[src/rtl/alu_pkg.sv]
// Shared definitions for the ALU shift datapath: mode codes, FSM encoding
// and a ceil(log2) helper for sizing count fields.
package alu_pkg;

  localparam logic [2:0] MODE_LSL = 3'b000;
  localparam logic [2:0] MODE_LSR = 3'b001;
  localparam logic [2:0] MODE_ASR = 3'b010;
  localparam logic [2:0] MODE_ROR = 3'b011;
  localparam logic [2:0] MODE_ROL = 3'b100;

  typedef enum logic [1:0] {
    StIdle,
    StShift,
    StDone
  } state_e;

  function automatic int unsigned clogb2(input int unsigned value);
    int unsigned r;
    r = 0;
    while ((32'd1 << r) < value) begin
      r = r + 1;
    end
    if (r == 0) begin
      r = 1;
    end
    return r;
  endfunction

endpackage

[src/rtl/multi_step_shifter_shift_step.sv]
// Combinational single-step shifter: moves data by amt positions in the given
// mode and reports the last bit moved out (or the wrapped bit for rotates).
module shift_step
  import alu_pkg::*;
#(
  parameter int unsigned WIDTH = 16,
  parameter int unsigned CNT_W = 4
) (
  input  logic [WIDTH-1:0] data,
  input  logic [2:0]       mode,
  input  logic [CNT_W-1:0] amt,
  output logic [WIDTH-1:0] result,
  output logic             out_bit
);

  // One guard bit beyond the data catches the final bit shifted out.
  logic [WIDTH:0]   lsl_w;
  logic [WIDTH:0]   lsr_w;
  logic [WIDTH:0]   asr_w;
  logic [WIDTH-1:0] ror_w;
  logic [WIDTH-1:0] rol_w;

  always_comb begin
    lsl_w = {1'b0, data} << amt;
    lsr_w = {data, 1'b0} >> amt;
    asr_w = $signed({data, 1'b0}) >>> amt;
    ror_w = (data >> amt) | (data << (WIDTH - 32'(amt)));
    rol_w = (data << amt) | (data >> (WIDTH - 32'(amt)));

    result  = data;
    out_bit = 1'b0;
    case (mode)
      MODE_LSL: begin
        result  = lsl_w[WIDTH-1:0];
        out_bit = lsl_w[WIDTH];
      end
      MODE_LSR: begin
        result  = lsr_w[WIDTH:1];
        out_bit = lsr_w[0];
      end
      MODE_ASR: begin
        result  = asr_w[WIDTH:1];
        out_bit = asr_w[0];
      end
      MODE_ROR: begin
        result  = ror_w;
        out_bit = ror_w[WIDTH-1];
      end
      MODE_ROL: begin
        result  = rol_w;
        out_bit = rol_w[0];
      end
      default: begin
        result  = data;
        out_bit = 1'b0;
      end
    endcase
  end

endmodule

[src/rtl/multi_step_shifter.sv]
// Sequential shift/rotate unit: moves up to STEP positions per clock under a
// start/ready/done handshake, holding result and flags until the next start.
module multi_step_shifter
  import alu_pkg::*;
#(
  parameter int unsigned WIDTH = 16,
  parameter int unsigned STEP  = 1,
  parameter int unsigned CNT_W = clogb2(WIDTH)
) (
  input  logic             clk,
  input  logic             reset,
  input  logic             start,
  input  logic [2:0]       mode,
  input  logic [CNT_W-1:0] shift_count,
  input  logic [WIDTH-1:0] data_in,
  output logic             ready,
  output logic             done,
  output logic [WIDTH-1:0] data_out,
  output logic             carry,
  output logic             zero,
  output logic             negative,
  output logic             overflow,
  output logic             mode_err
);

  localparam logic [CNT_W-1:0] StepC = CNT_W'(STEP);

  state_e           state_q, state_d;
  logic [WIDTH-1:0] data_q, data_d;
  logic [2:0]       mode_q, mode_d;
  logic [CNT_W-1:0] rem_q, rem_d;
  logic             msb_q, msb_d;
  logic             carry_q, carry_d;
  logic             zero_q, zero_d;
  logic             neg_q, neg_d;
  logic             ovf_q, ovf_d;
  logic             err_q, err_d;

  logic [CNT_W-1:0] amt;
  logic [WIDTH-1:0] step_result;
  logic             step_out;
  logic             mode_legal;

  assign amt        = (rem_q < StepC) ? rem_q : StepC;
  assign mode_legal = (mode <= MODE_ROL);

  shift_step #(
    .WIDTH(WIDTH),
    .CNT_W(CNT_W)
  ) u_step (
    .data   (data_q),
    .mode   (mode_q),
    .amt    (amt),
    .result (step_result),
    .out_bit(step_out)
  );

  always_comb begin
    state_d = state_q;
    data_d  = data_q;
    mode_d  = mode_q;
    rem_d   = rem_q;
    msb_d   = msb_q;
    carry_d = carry_q;
    zero_d  = zero_q;
    neg_d   = neg_q;
    ovf_d   = ovf_q;
    err_d   = err_q;

    case (state_q)
      StIdle, StDone: begin
        if (start) begin
          data_d  = data_in;
          mode_d  = mode;
          rem_d   = shift_count;
          msb_d   = data_in[WIDTH-1];
          carry_d = 1'b0;
          ovf_d   = 1'b0;
          err_d   = !mode_legal;
          if (mode_legal && (shift_count != '0)) begin
            zero_d  = 1'b0;
            neg_d   = 1'b0;
            state_d = StShift;
          end else begin
            // Passthrough: this accept edge is also the DONE entry edge.
            zero_d  = (data_in == '0);
            neg_d   = data_in[WIDTH-1];
            state_d = StDone;
          end
        end
      end
      StShift: begin
        data_d  = step_result;
        carry_d = step_out;
        rem_d   = rem_q - amt;
        if (rem_d == '0) begin
          zero_d  = (step_result == '0);
          neg_d   = step_result[WIDTH-1];
          ovf_d   = (mode_q == MODE_LSL) && (step_result[WIDTH-1] != msb_q);
          state_d = StDone;
        end
      end
      default: state_d = StIdle;
    endcase
  end

  always_ff @(posedge clk) begin
    if (reset) begin
      state_q <= StIdle;
      data_q  <= '0;
      mode_q  <= '0;
      rem_q   <= '0;
      msb_q   <= 1'b0;
      carry_q <= 1'b0;
      zero_q  <= 1'b0;
      neg_q   <= 1'b0;
      ovf_q   <= 1'b0;
      err_q   <= 1'b0;
    end else begin
      state_q <= state_d;
      data_q  <= data_d;
      mode_q  <= mode_d;
      rem_q   <= rem_d;
      msb_q   <= msb_d;
      carry_q <= carry_d;
      zero_q  <= zero_d;
      neg_q   <= neg_d;
      ovf_q   <= ovf_d;
      err_q   <= err_d;
    end
  end

  assign ready    = (state_q != StShift);
  assign done     = (state_q == StDone);
  assign data_out = data_q;
  assign carry    = carry_q;
  assign zero     = zero_q;
  assign negative = neg_q;
  assign overflow = ovf_q;
  assign mode_err = err_q;

endmodule

[config.mk]
export PLATFORM = asap7
export DESIGN_NAME = multi_step_shifter
export DESIGN_NICKNAME = d
export VERILOG_FILES = /design/src/rtl/alu_pkg.sv /design/src/rtl/multi_step_shifter_shift_step.sv /design/src/rtl/multi_step_shifter.sv
export SDC_FILE = /design/constraint.sdc
export NUM_CORES = 1
export LEC_CHECK = 0
export BUFFER_PORTS_ARGS = -buffer_cell BUFx2_ASAP7_75t_R
export CORE_ASPECT_RATIO = 0.75
export CORE_MARGIN = 3
export CORE_UTILIZATION = 61
export CORNER = TC
export DETAILED_ROUTE_END_ITERATION = 10
export GPL_ROUTABILITY_DRIVEN = 0
export HOLD_SLACK_MARGIN = 6.0
export PLACE_DENSITY = 0.87
export SETUP_SLACK_MARGIN = 5.0
export SYNTH_ARGS = -nofsm -noshare
export SYNTH_HDL_FRONTEND = slang
export SYNTH_SLANG_ARGS = --single-unit
[constraint.sdc]
# times in ps, capacitances in fF
create_clock -name clk -period 575 [get_ports clk]
set_input_delay 28.75 -clock clk [delete_from_list [all_inputs] [get_ports clk]]
set_output_delay 28.75 -clock clk [all_outputs]
set_load 1 [all_outputs]
==> impl_metrics.csv, run 1 <==
group,metric,value,unit
routing,num_vias,2773,
logic_synthesis,yosysWarnings,1,
logic_synthesis,synth-seq-cells,31,
sta,worst_pin_slew,160,ps
logic_synthesis,synth.avg_cell_area,0.117,µm²
critical_path,required,615,ps
logic_synthesis,synth_top_flop_cell,"DFFHQNx1",
sta,min_period,372,ps
logic_synthesis,synth_commonest_cells,"31 x DFFHQNx1, 30 x OA21x2, 28 x INVx1, 27 x NOR2x1, 23 x AND2x2",
logic_synthesis,synth_top_area_cell,"DFFHQNx1",
grt,grt_max_degree,29,
sta,fin_setup_tns,0,ps
logic_synthesis,synthTopCellsByArea,"DFFHQNx1 27%, OA21x2 9.2%, NOR2x1 7.1%, AND2x2 6.1%, NAND2x1 5.8%",
status,status,"complete, no violations",
place,dp_hpwl,652,µm
sta,slew_violations,0,
routing,drt-total-wl,820,µm
floorplan,die_h,12.4,µm
logic_synthesis,synth.net_count,310,
critical_path,worstSetupStartpoint,"mode_q[1]",
logic_synthesis,synth_top_area_frac,0.272,
grt,grt_use_total,0.0547,
critical_path,r2r_start,"mode_q[1]",
routing,antenna_left,0,
cells_and_area,layout.nets,347,
logic_synthesis,yosys.cell_count.top_type,"DFFHQNx1",
routing,wl_per_cell,2.25,µm
routing,drt_iter0_markers,69,
flow_run,maxCapViolations,0,
critical_path,crit_fanout,19,
cts,cts_made_buffers,5,
pwr,peakVddDrop,1970,µV
cells_and_area,syn_to_final_growth,10.5,%
cts,root_buffer,"BUFx2",
floorplan,dieArea,180,µm²
routing,firstDrtPassIters,3,
cells_and_area,n_antenna_cell,0,
grt,grt_pass1_wl,1270,µm
cts,tritoncts,"done",
logic_synthesis,netlist_area,33.2,µm²
cts,cts_sinks,31,
cts,cts_resized,0,
sta,finalHoldViolations,0,
floorplan,die_w,14.5,µm
logic_synthesis,syn_inst,284,
critical_path,critical_path_class,"reg2reg",
pwr,leakagePower,29.8,nW
cts,clk_path_buf_depth,2,
critical_path,startpoint_type,"register",
routing,drc,0,
pwr,power_density,4980,nW/µm²
floorplan,io_pins,49,
min_path,hold_class,"in2reg",
cts,cts_setup_buffers,0,
critical_path,end_kind,"register",
floorplan,core-area,50.4,µm²
critical_path,crit_arrival,411,ps
cts,cts_hold_buf,1,
cts,clk_latency,51,ps
cts,cts-htree-levels,2,
cells_and_area,drive_gt1_frac,0.409,
grt,grt_overflow,0,
sta,period_share,0.646,
cts,clkTransAtPathRegs,27,ps
grt,grt_pass1_vias,2489,
routing,vias_per_cell,7.62,
min_path,worstHoldStart,"data_in[15]",
floorplan,rows,22,
logic_synthesis,yosysSeqAreaShare,0.272,
place,portBuffers,48,
logic_synthesis,async_reset_ff_frac,0,
place,placed_area,36.2,µm²
sta,relSlewSlack,0.500,
sta,setup_violations,0,
cells_and_area,final_area,36.7,µm²
sta,rsz0062_at_grt,"no",
logic_synthesis,synth.distinct_cells,35,
sta,fmax,2690,MHz
sta,clock_skew,4.16,ps
floorplan,initial_core_util,0.660,
placed cells by master, fill, tap and decap left out, types with 2 or more instances in the layout:
master	n
OR5x1	2
OR4x2	2
AND3x1	15
BUFx2	55
OR4x1	3
AO31x2	2
AOI21x1	7
AOI211x1	2
AO22x2	2
OAI21x1	2
NAND2x1	22
NOR2x1	27
AND5x1	2
AND4x1	3
AND2x2	23
OAI22x1	2
NOR3x1	3
AO221x1	2
OR3x1	6
OA211x2	8
AO22x1	11
AND4x2	2
OR2x2	4
OA21x2	30
DFFHQNx1	31
AO32x1	4
AO21x1	16
INVx1	28
critical path, stage by stage, from the launching register on:
cell      delay [ps]
DFFHQNx1         106
NAND2x2           68
AO21x2            51
AO22x1            35
AND4x1            32
AND5x1            42
AO22x2            22
where the power goes:
| group | total [mW] | internal [mW] | switching, mW |
|---|---|---|---|
| registers | 0.0796 | 0.0703 | 0.00930 |
| logic | 0.0725 | 0.0371 | 0.0353 |
| clock network | 0.0308 | 0.0106 | 0.0202 |
| total | 0.183 | 0.118 | 0.0649 |
sequential cells by signal (all words and copies together) (netlist names):
name / cells
carry: 1
zero: 1
rem_q: 4
mode_q: 3
data_out: 16
msb_q: 1
overflow: 1
state_q: 2
mode_err: 1
negative: 1
path summary, 6_finish.rpt:
check / cells past startpoint / slack, ps / endpoint
hold reg to reg: 1 / 62 / negative
setup / recovery: 6 / 203 / zero
hold / removal: 3 / 10 / negative
setup reg to reg: 6 / 203 / zero
metal layers:
layer  up-vias  global-route usage  part of all wire  routed length, µm
M3         252              0.0797              0.35                291
M5           0              0.0299             0.080                 66
M6           0                   0                 0                  0
M7           -                   0                 0                  0
M2        1420               0.133              0.38                313
M4          35              0.0292              0.18                148
M1        1066                   -                 -                  -
cells by family (layout without fill, tap and decap cells):
logic type,count (synthesis),count (layout),share of synthesized area
compound gates,91,91,0.316
buf+inv,47,83,0.0912
flops,31,31,0.272
simple gates,115,115,0.321
layout make-up:
cell class,instances,area (µm²)
sequential,31,9.04
fill,310,13.6
tap,44,1.28
multi-input combinational,206,21.2
timing repair buffer,49,3.57
inverter,28,1.22
clock buffer,6,0.437
per-stage QoR:
step                setup WS [ps]   util  hold WS [ps]  total power, mW  std cells
finish                        203  0.729          10.2            0.183        364
floorplan                     283      -          39.9            0.144        284
global route                  194  0.729          8.17            0.189        364
detailed placement            208  0.719          60.0            0.154        357
global placement              218  0.719          61.1            0.154        357
CTS                           206  0.729          9.28            0.182        364
No activity file was read; power rests on OpenSTA's default activity.
==> run 2: changes to the inputs <==
--- a/config.mk
+++ b/config.mk
@@ -8,12 +8,12 @@
 export BUFFER_PORTS_ARGS = -buffer_cell BUFx2_ASAP7_75t_R
 export CORE_ASPECT_RATIO = 0.75
 export CORE_MARGIN = 3
-export CORE_UTILIZATION = 61
+export CORE_UTILIZATION = 56
 export CORNER = TC
 export DETAILED_ROUTE_END_ITERATION = 10
 export GPL_ROUTABILITY_DRIVEN = 0
 export HOLD_SLACK_MARGIN = 6.0
-export PLACE_DENSITY = 0.87
+export PLACE_DENSITY = 0.81
 export SETUP_SLACK_MARGIN = 5.0
 export SYNTH_ARGS = -nofsm -noshare
 export SYNTH_HDL_FRONTEND = slang
==> constraint.sdc (replaced) <==
# times in ps, capacitances in fF
create_clock -name clk -period 360 [get_ports clk]
set_input_delay 18 -clock clk [delete_from_list [all_inputs] [get_ports clk]]
set_output_delay 18 -clock clk [all_outputs]
set_load 1 [all_outputs]
==> run 2 against run 1 <==
Compared with the run above: critical path depth decreased by 2; die area increased by 4.9%; total power increased by 69%; first-iteration DRC count decreased by 12%; worst setup slack got worse by 160 ps; global-route usage decreased by 0.18 points; clock skew about the same; combinational power increased by 71%; cell area increased by 3.4%; sequential power increased by 55%; sequential share of layout area decreased by 0.81 points.
==> impl_metrics.csv, run 2 (same netlist as run 1, synthesis figures left out) <==
group,metric,value,unit
status,status,"complete, no violations",
critical_path,rrSetupSlack,52,ps
critical_path,worstSetupStartpoint,"state_q[0]",
sta,rsz0062_at_grt,"no",
cells_and_area,drive_gt1_frac,0.434,
routing,num_vias,2833,
grt,grt.busiest_layer,"M2",
critical_path,required,342,ps
cells_and_area,layout.nets,359,
cts,clk_latency,51,ps
grt,grt_max_degree,27,
sta,worst_pin_slew,167,ps
cts,clkTransAtPathRegs,29,ps
grt,grt_use_total,0.0529,
sta,fmax,3160,MHz
sta,finalHoldViolations,0,
routing,drt_iter0_markers,61,
cells_and_area,syn_to_final_growth,14.3,%
sta,clock_skew,4.18,ps
critical_path,crit_fanout,16,
critical_path,slowest_stage,"DFFHQNx1",
cts,cts-htree-levels,2,
cells_and_area,multiInputGateArea,21.2,µm²
sta,setup_violations,0,
cells_and_area,seqCellArea,9.04,µm²
grt,grt_overflow,0,
pwr,peakVddDrop,3060,µV
grt,gr-usage-m2,0.131,
critical_path,path_common_cell,"INVx1",
cts,tritoncts,"done",
grt,grt_util_m3,0.0808,
grt,grtUsagem4,0.0303,
floorplan,dieArea,189,µm²
grt,grt_pass1_vias,2468,
sta,relSlewSlack,0.479,
critical_path,reg2reg_depth,7,
cts,cts_sinks,31,
min_path,hold_class,"in2reg",
flow_run,maxCapViolations,0,
sta,slew_violations,0,
sta,period_share,0.878,
critical_path,critical_path_class,"reg2out",
floorplan,die_h,12.7,µm
sta,fin_setup_tns,0,ps
floorplan,rows,23,
cells_and_area,n_antenna_cell,0,
cells_and_area,largest_reg_flops,16,
cts,cts_made_buffers,5,
floorplan,initial_core_util,0.604,
cts,cts_setup_buffers,0,
critical_path,end_kind,"output port",
routing,drt-total-wl,856,µm
place,portBuffers,48,
place,dp_hpwl,671,µm
critical_path,r2r_start,"mode_q[1]",
critical_path,crit_path_max_incr_delay,74,ps
floorplan,core-area,55.0,µm²
routing,firstDrtPassIters,4,
cts,cts_resized,0,
pwr,power_density,8130,nW/µm²
cts,root_buffer,"BUFx2",
floorplan,io_pins,49,
cells_and_area,final_cell_mix,"61 x BUFx2, 31 x DFFHQNx1, 30 x OA21x2, 28 x INVx1, 27 x NOR2x1",
cells_and_area,nFillCells,329,
min_path,hold_depth,4,
cells_and_area,fin_util,0.691,
routing,vias_per_cell,7.46,
routing,drc,0,
routing,antenna_left,0,
pwr,leakagePower,31.2,nW
sta,min_period,316,ps
critical_path,crit_arrival,298,ps
critical_path,cp_cell_sequence,"INVx1 -> AND2x2 -> INVx1 -> BUFx2",
cells_and_area,final_common_cell,"BUFx2",
cts,clk_path_buf_depth,2,
routing,wl_per_cell,2.25,µm
grt,grt_pass1_wl,1310,µm
critical_path,worstSetupEndpoint,"ready",
critical_path,r2r-end,"zero",
floorplan,die_w,14.9,µm
critical_path,startpoint_type,"register",
==> run 2: changes by cell type in the layout (fill, tap and decap cells not counted), sizes merged <==
cell / previous run / this run
BUF: 55 / 69
==> run 2: worst max-delay path, delay by kind of cell, from the launching register on <==
family	cells	cell delay [ps]
buf+inv	3	129
flops	1	74
simple gates	1	40
==> run 2: worst min path at each step <==
| stage | startpoint | to |
|---|---|---|
| after CTS | shift_count[2] | rem_q[2] |
| after global routing | data_in[5] | data_out[5] |
| final | shift_count[2] | rem_q[2] |
| after floorplan | shift_count[1] | rem_q[1] |
| after global placement | shift_count[1] | rem_q[1] |
| after detailed placement | shift_count[1] | rem_q[1] |
==> run 2: area by class of cell <==
| class | instances | share of cell area |
|---|---|---|
| Tap cell | 46 | 0.0353 |
| Inverter | 28 | 0.0322 |
| Multi-Input combinational cell | 206 | 0.557 |
| Clock buffer | 8 | 0.0177 |
| Sequential cell | 31 | 0.238 |
| Timing Repair Buffer | 61 | 0.119 |
==> run 2: through the flow <==
stage | power (mW) | worst slack (ps) | hold WS (ps) | area [µm²] | cells
floorplan | 0.230 | 68.5 | 29.1 | 33.2 | 284
global placement | 0.249 | 60.9 | 50.9 | 36.8 | 365
detailed placement | 0.249 | 56.3 | 50.6 | 36.8 | 365
CTS | 0.307 | 46.3 | 6.96 | 37.8 | 377
global route | 0.318 | 28.6 | 6.17 | 38.0 | 380
finish | 0.309 | 43.9 | 7.85 | 38.0 | 380
==> run 2: what timing repair did <==
| item | 4_1_cts | 5_1_grt |
|---|---|---|
| endpoints found under the setup margin | 0 | 0 |
| hold buffers | 4 | 3 |
| endpoints found under the hold margin | 4 | 3 |
==> run 2: per-layer routing <==
metal | routed length (µm) | share of wire
M2 | 340 | 0.40
M3 | 331 | 0.39
M4 | 140 | 0.16
M5 | 43 | 0.050
M6 | 0 | 0
M7 | 0 | 0
==> run 2: power breakdown <==
part	switching (mW)	internal (mW)
Sequential	0.0110	0.112
Combinational	0.0619	0.0622
Clock	0.0346	0.0269
Total	0.108	0.201
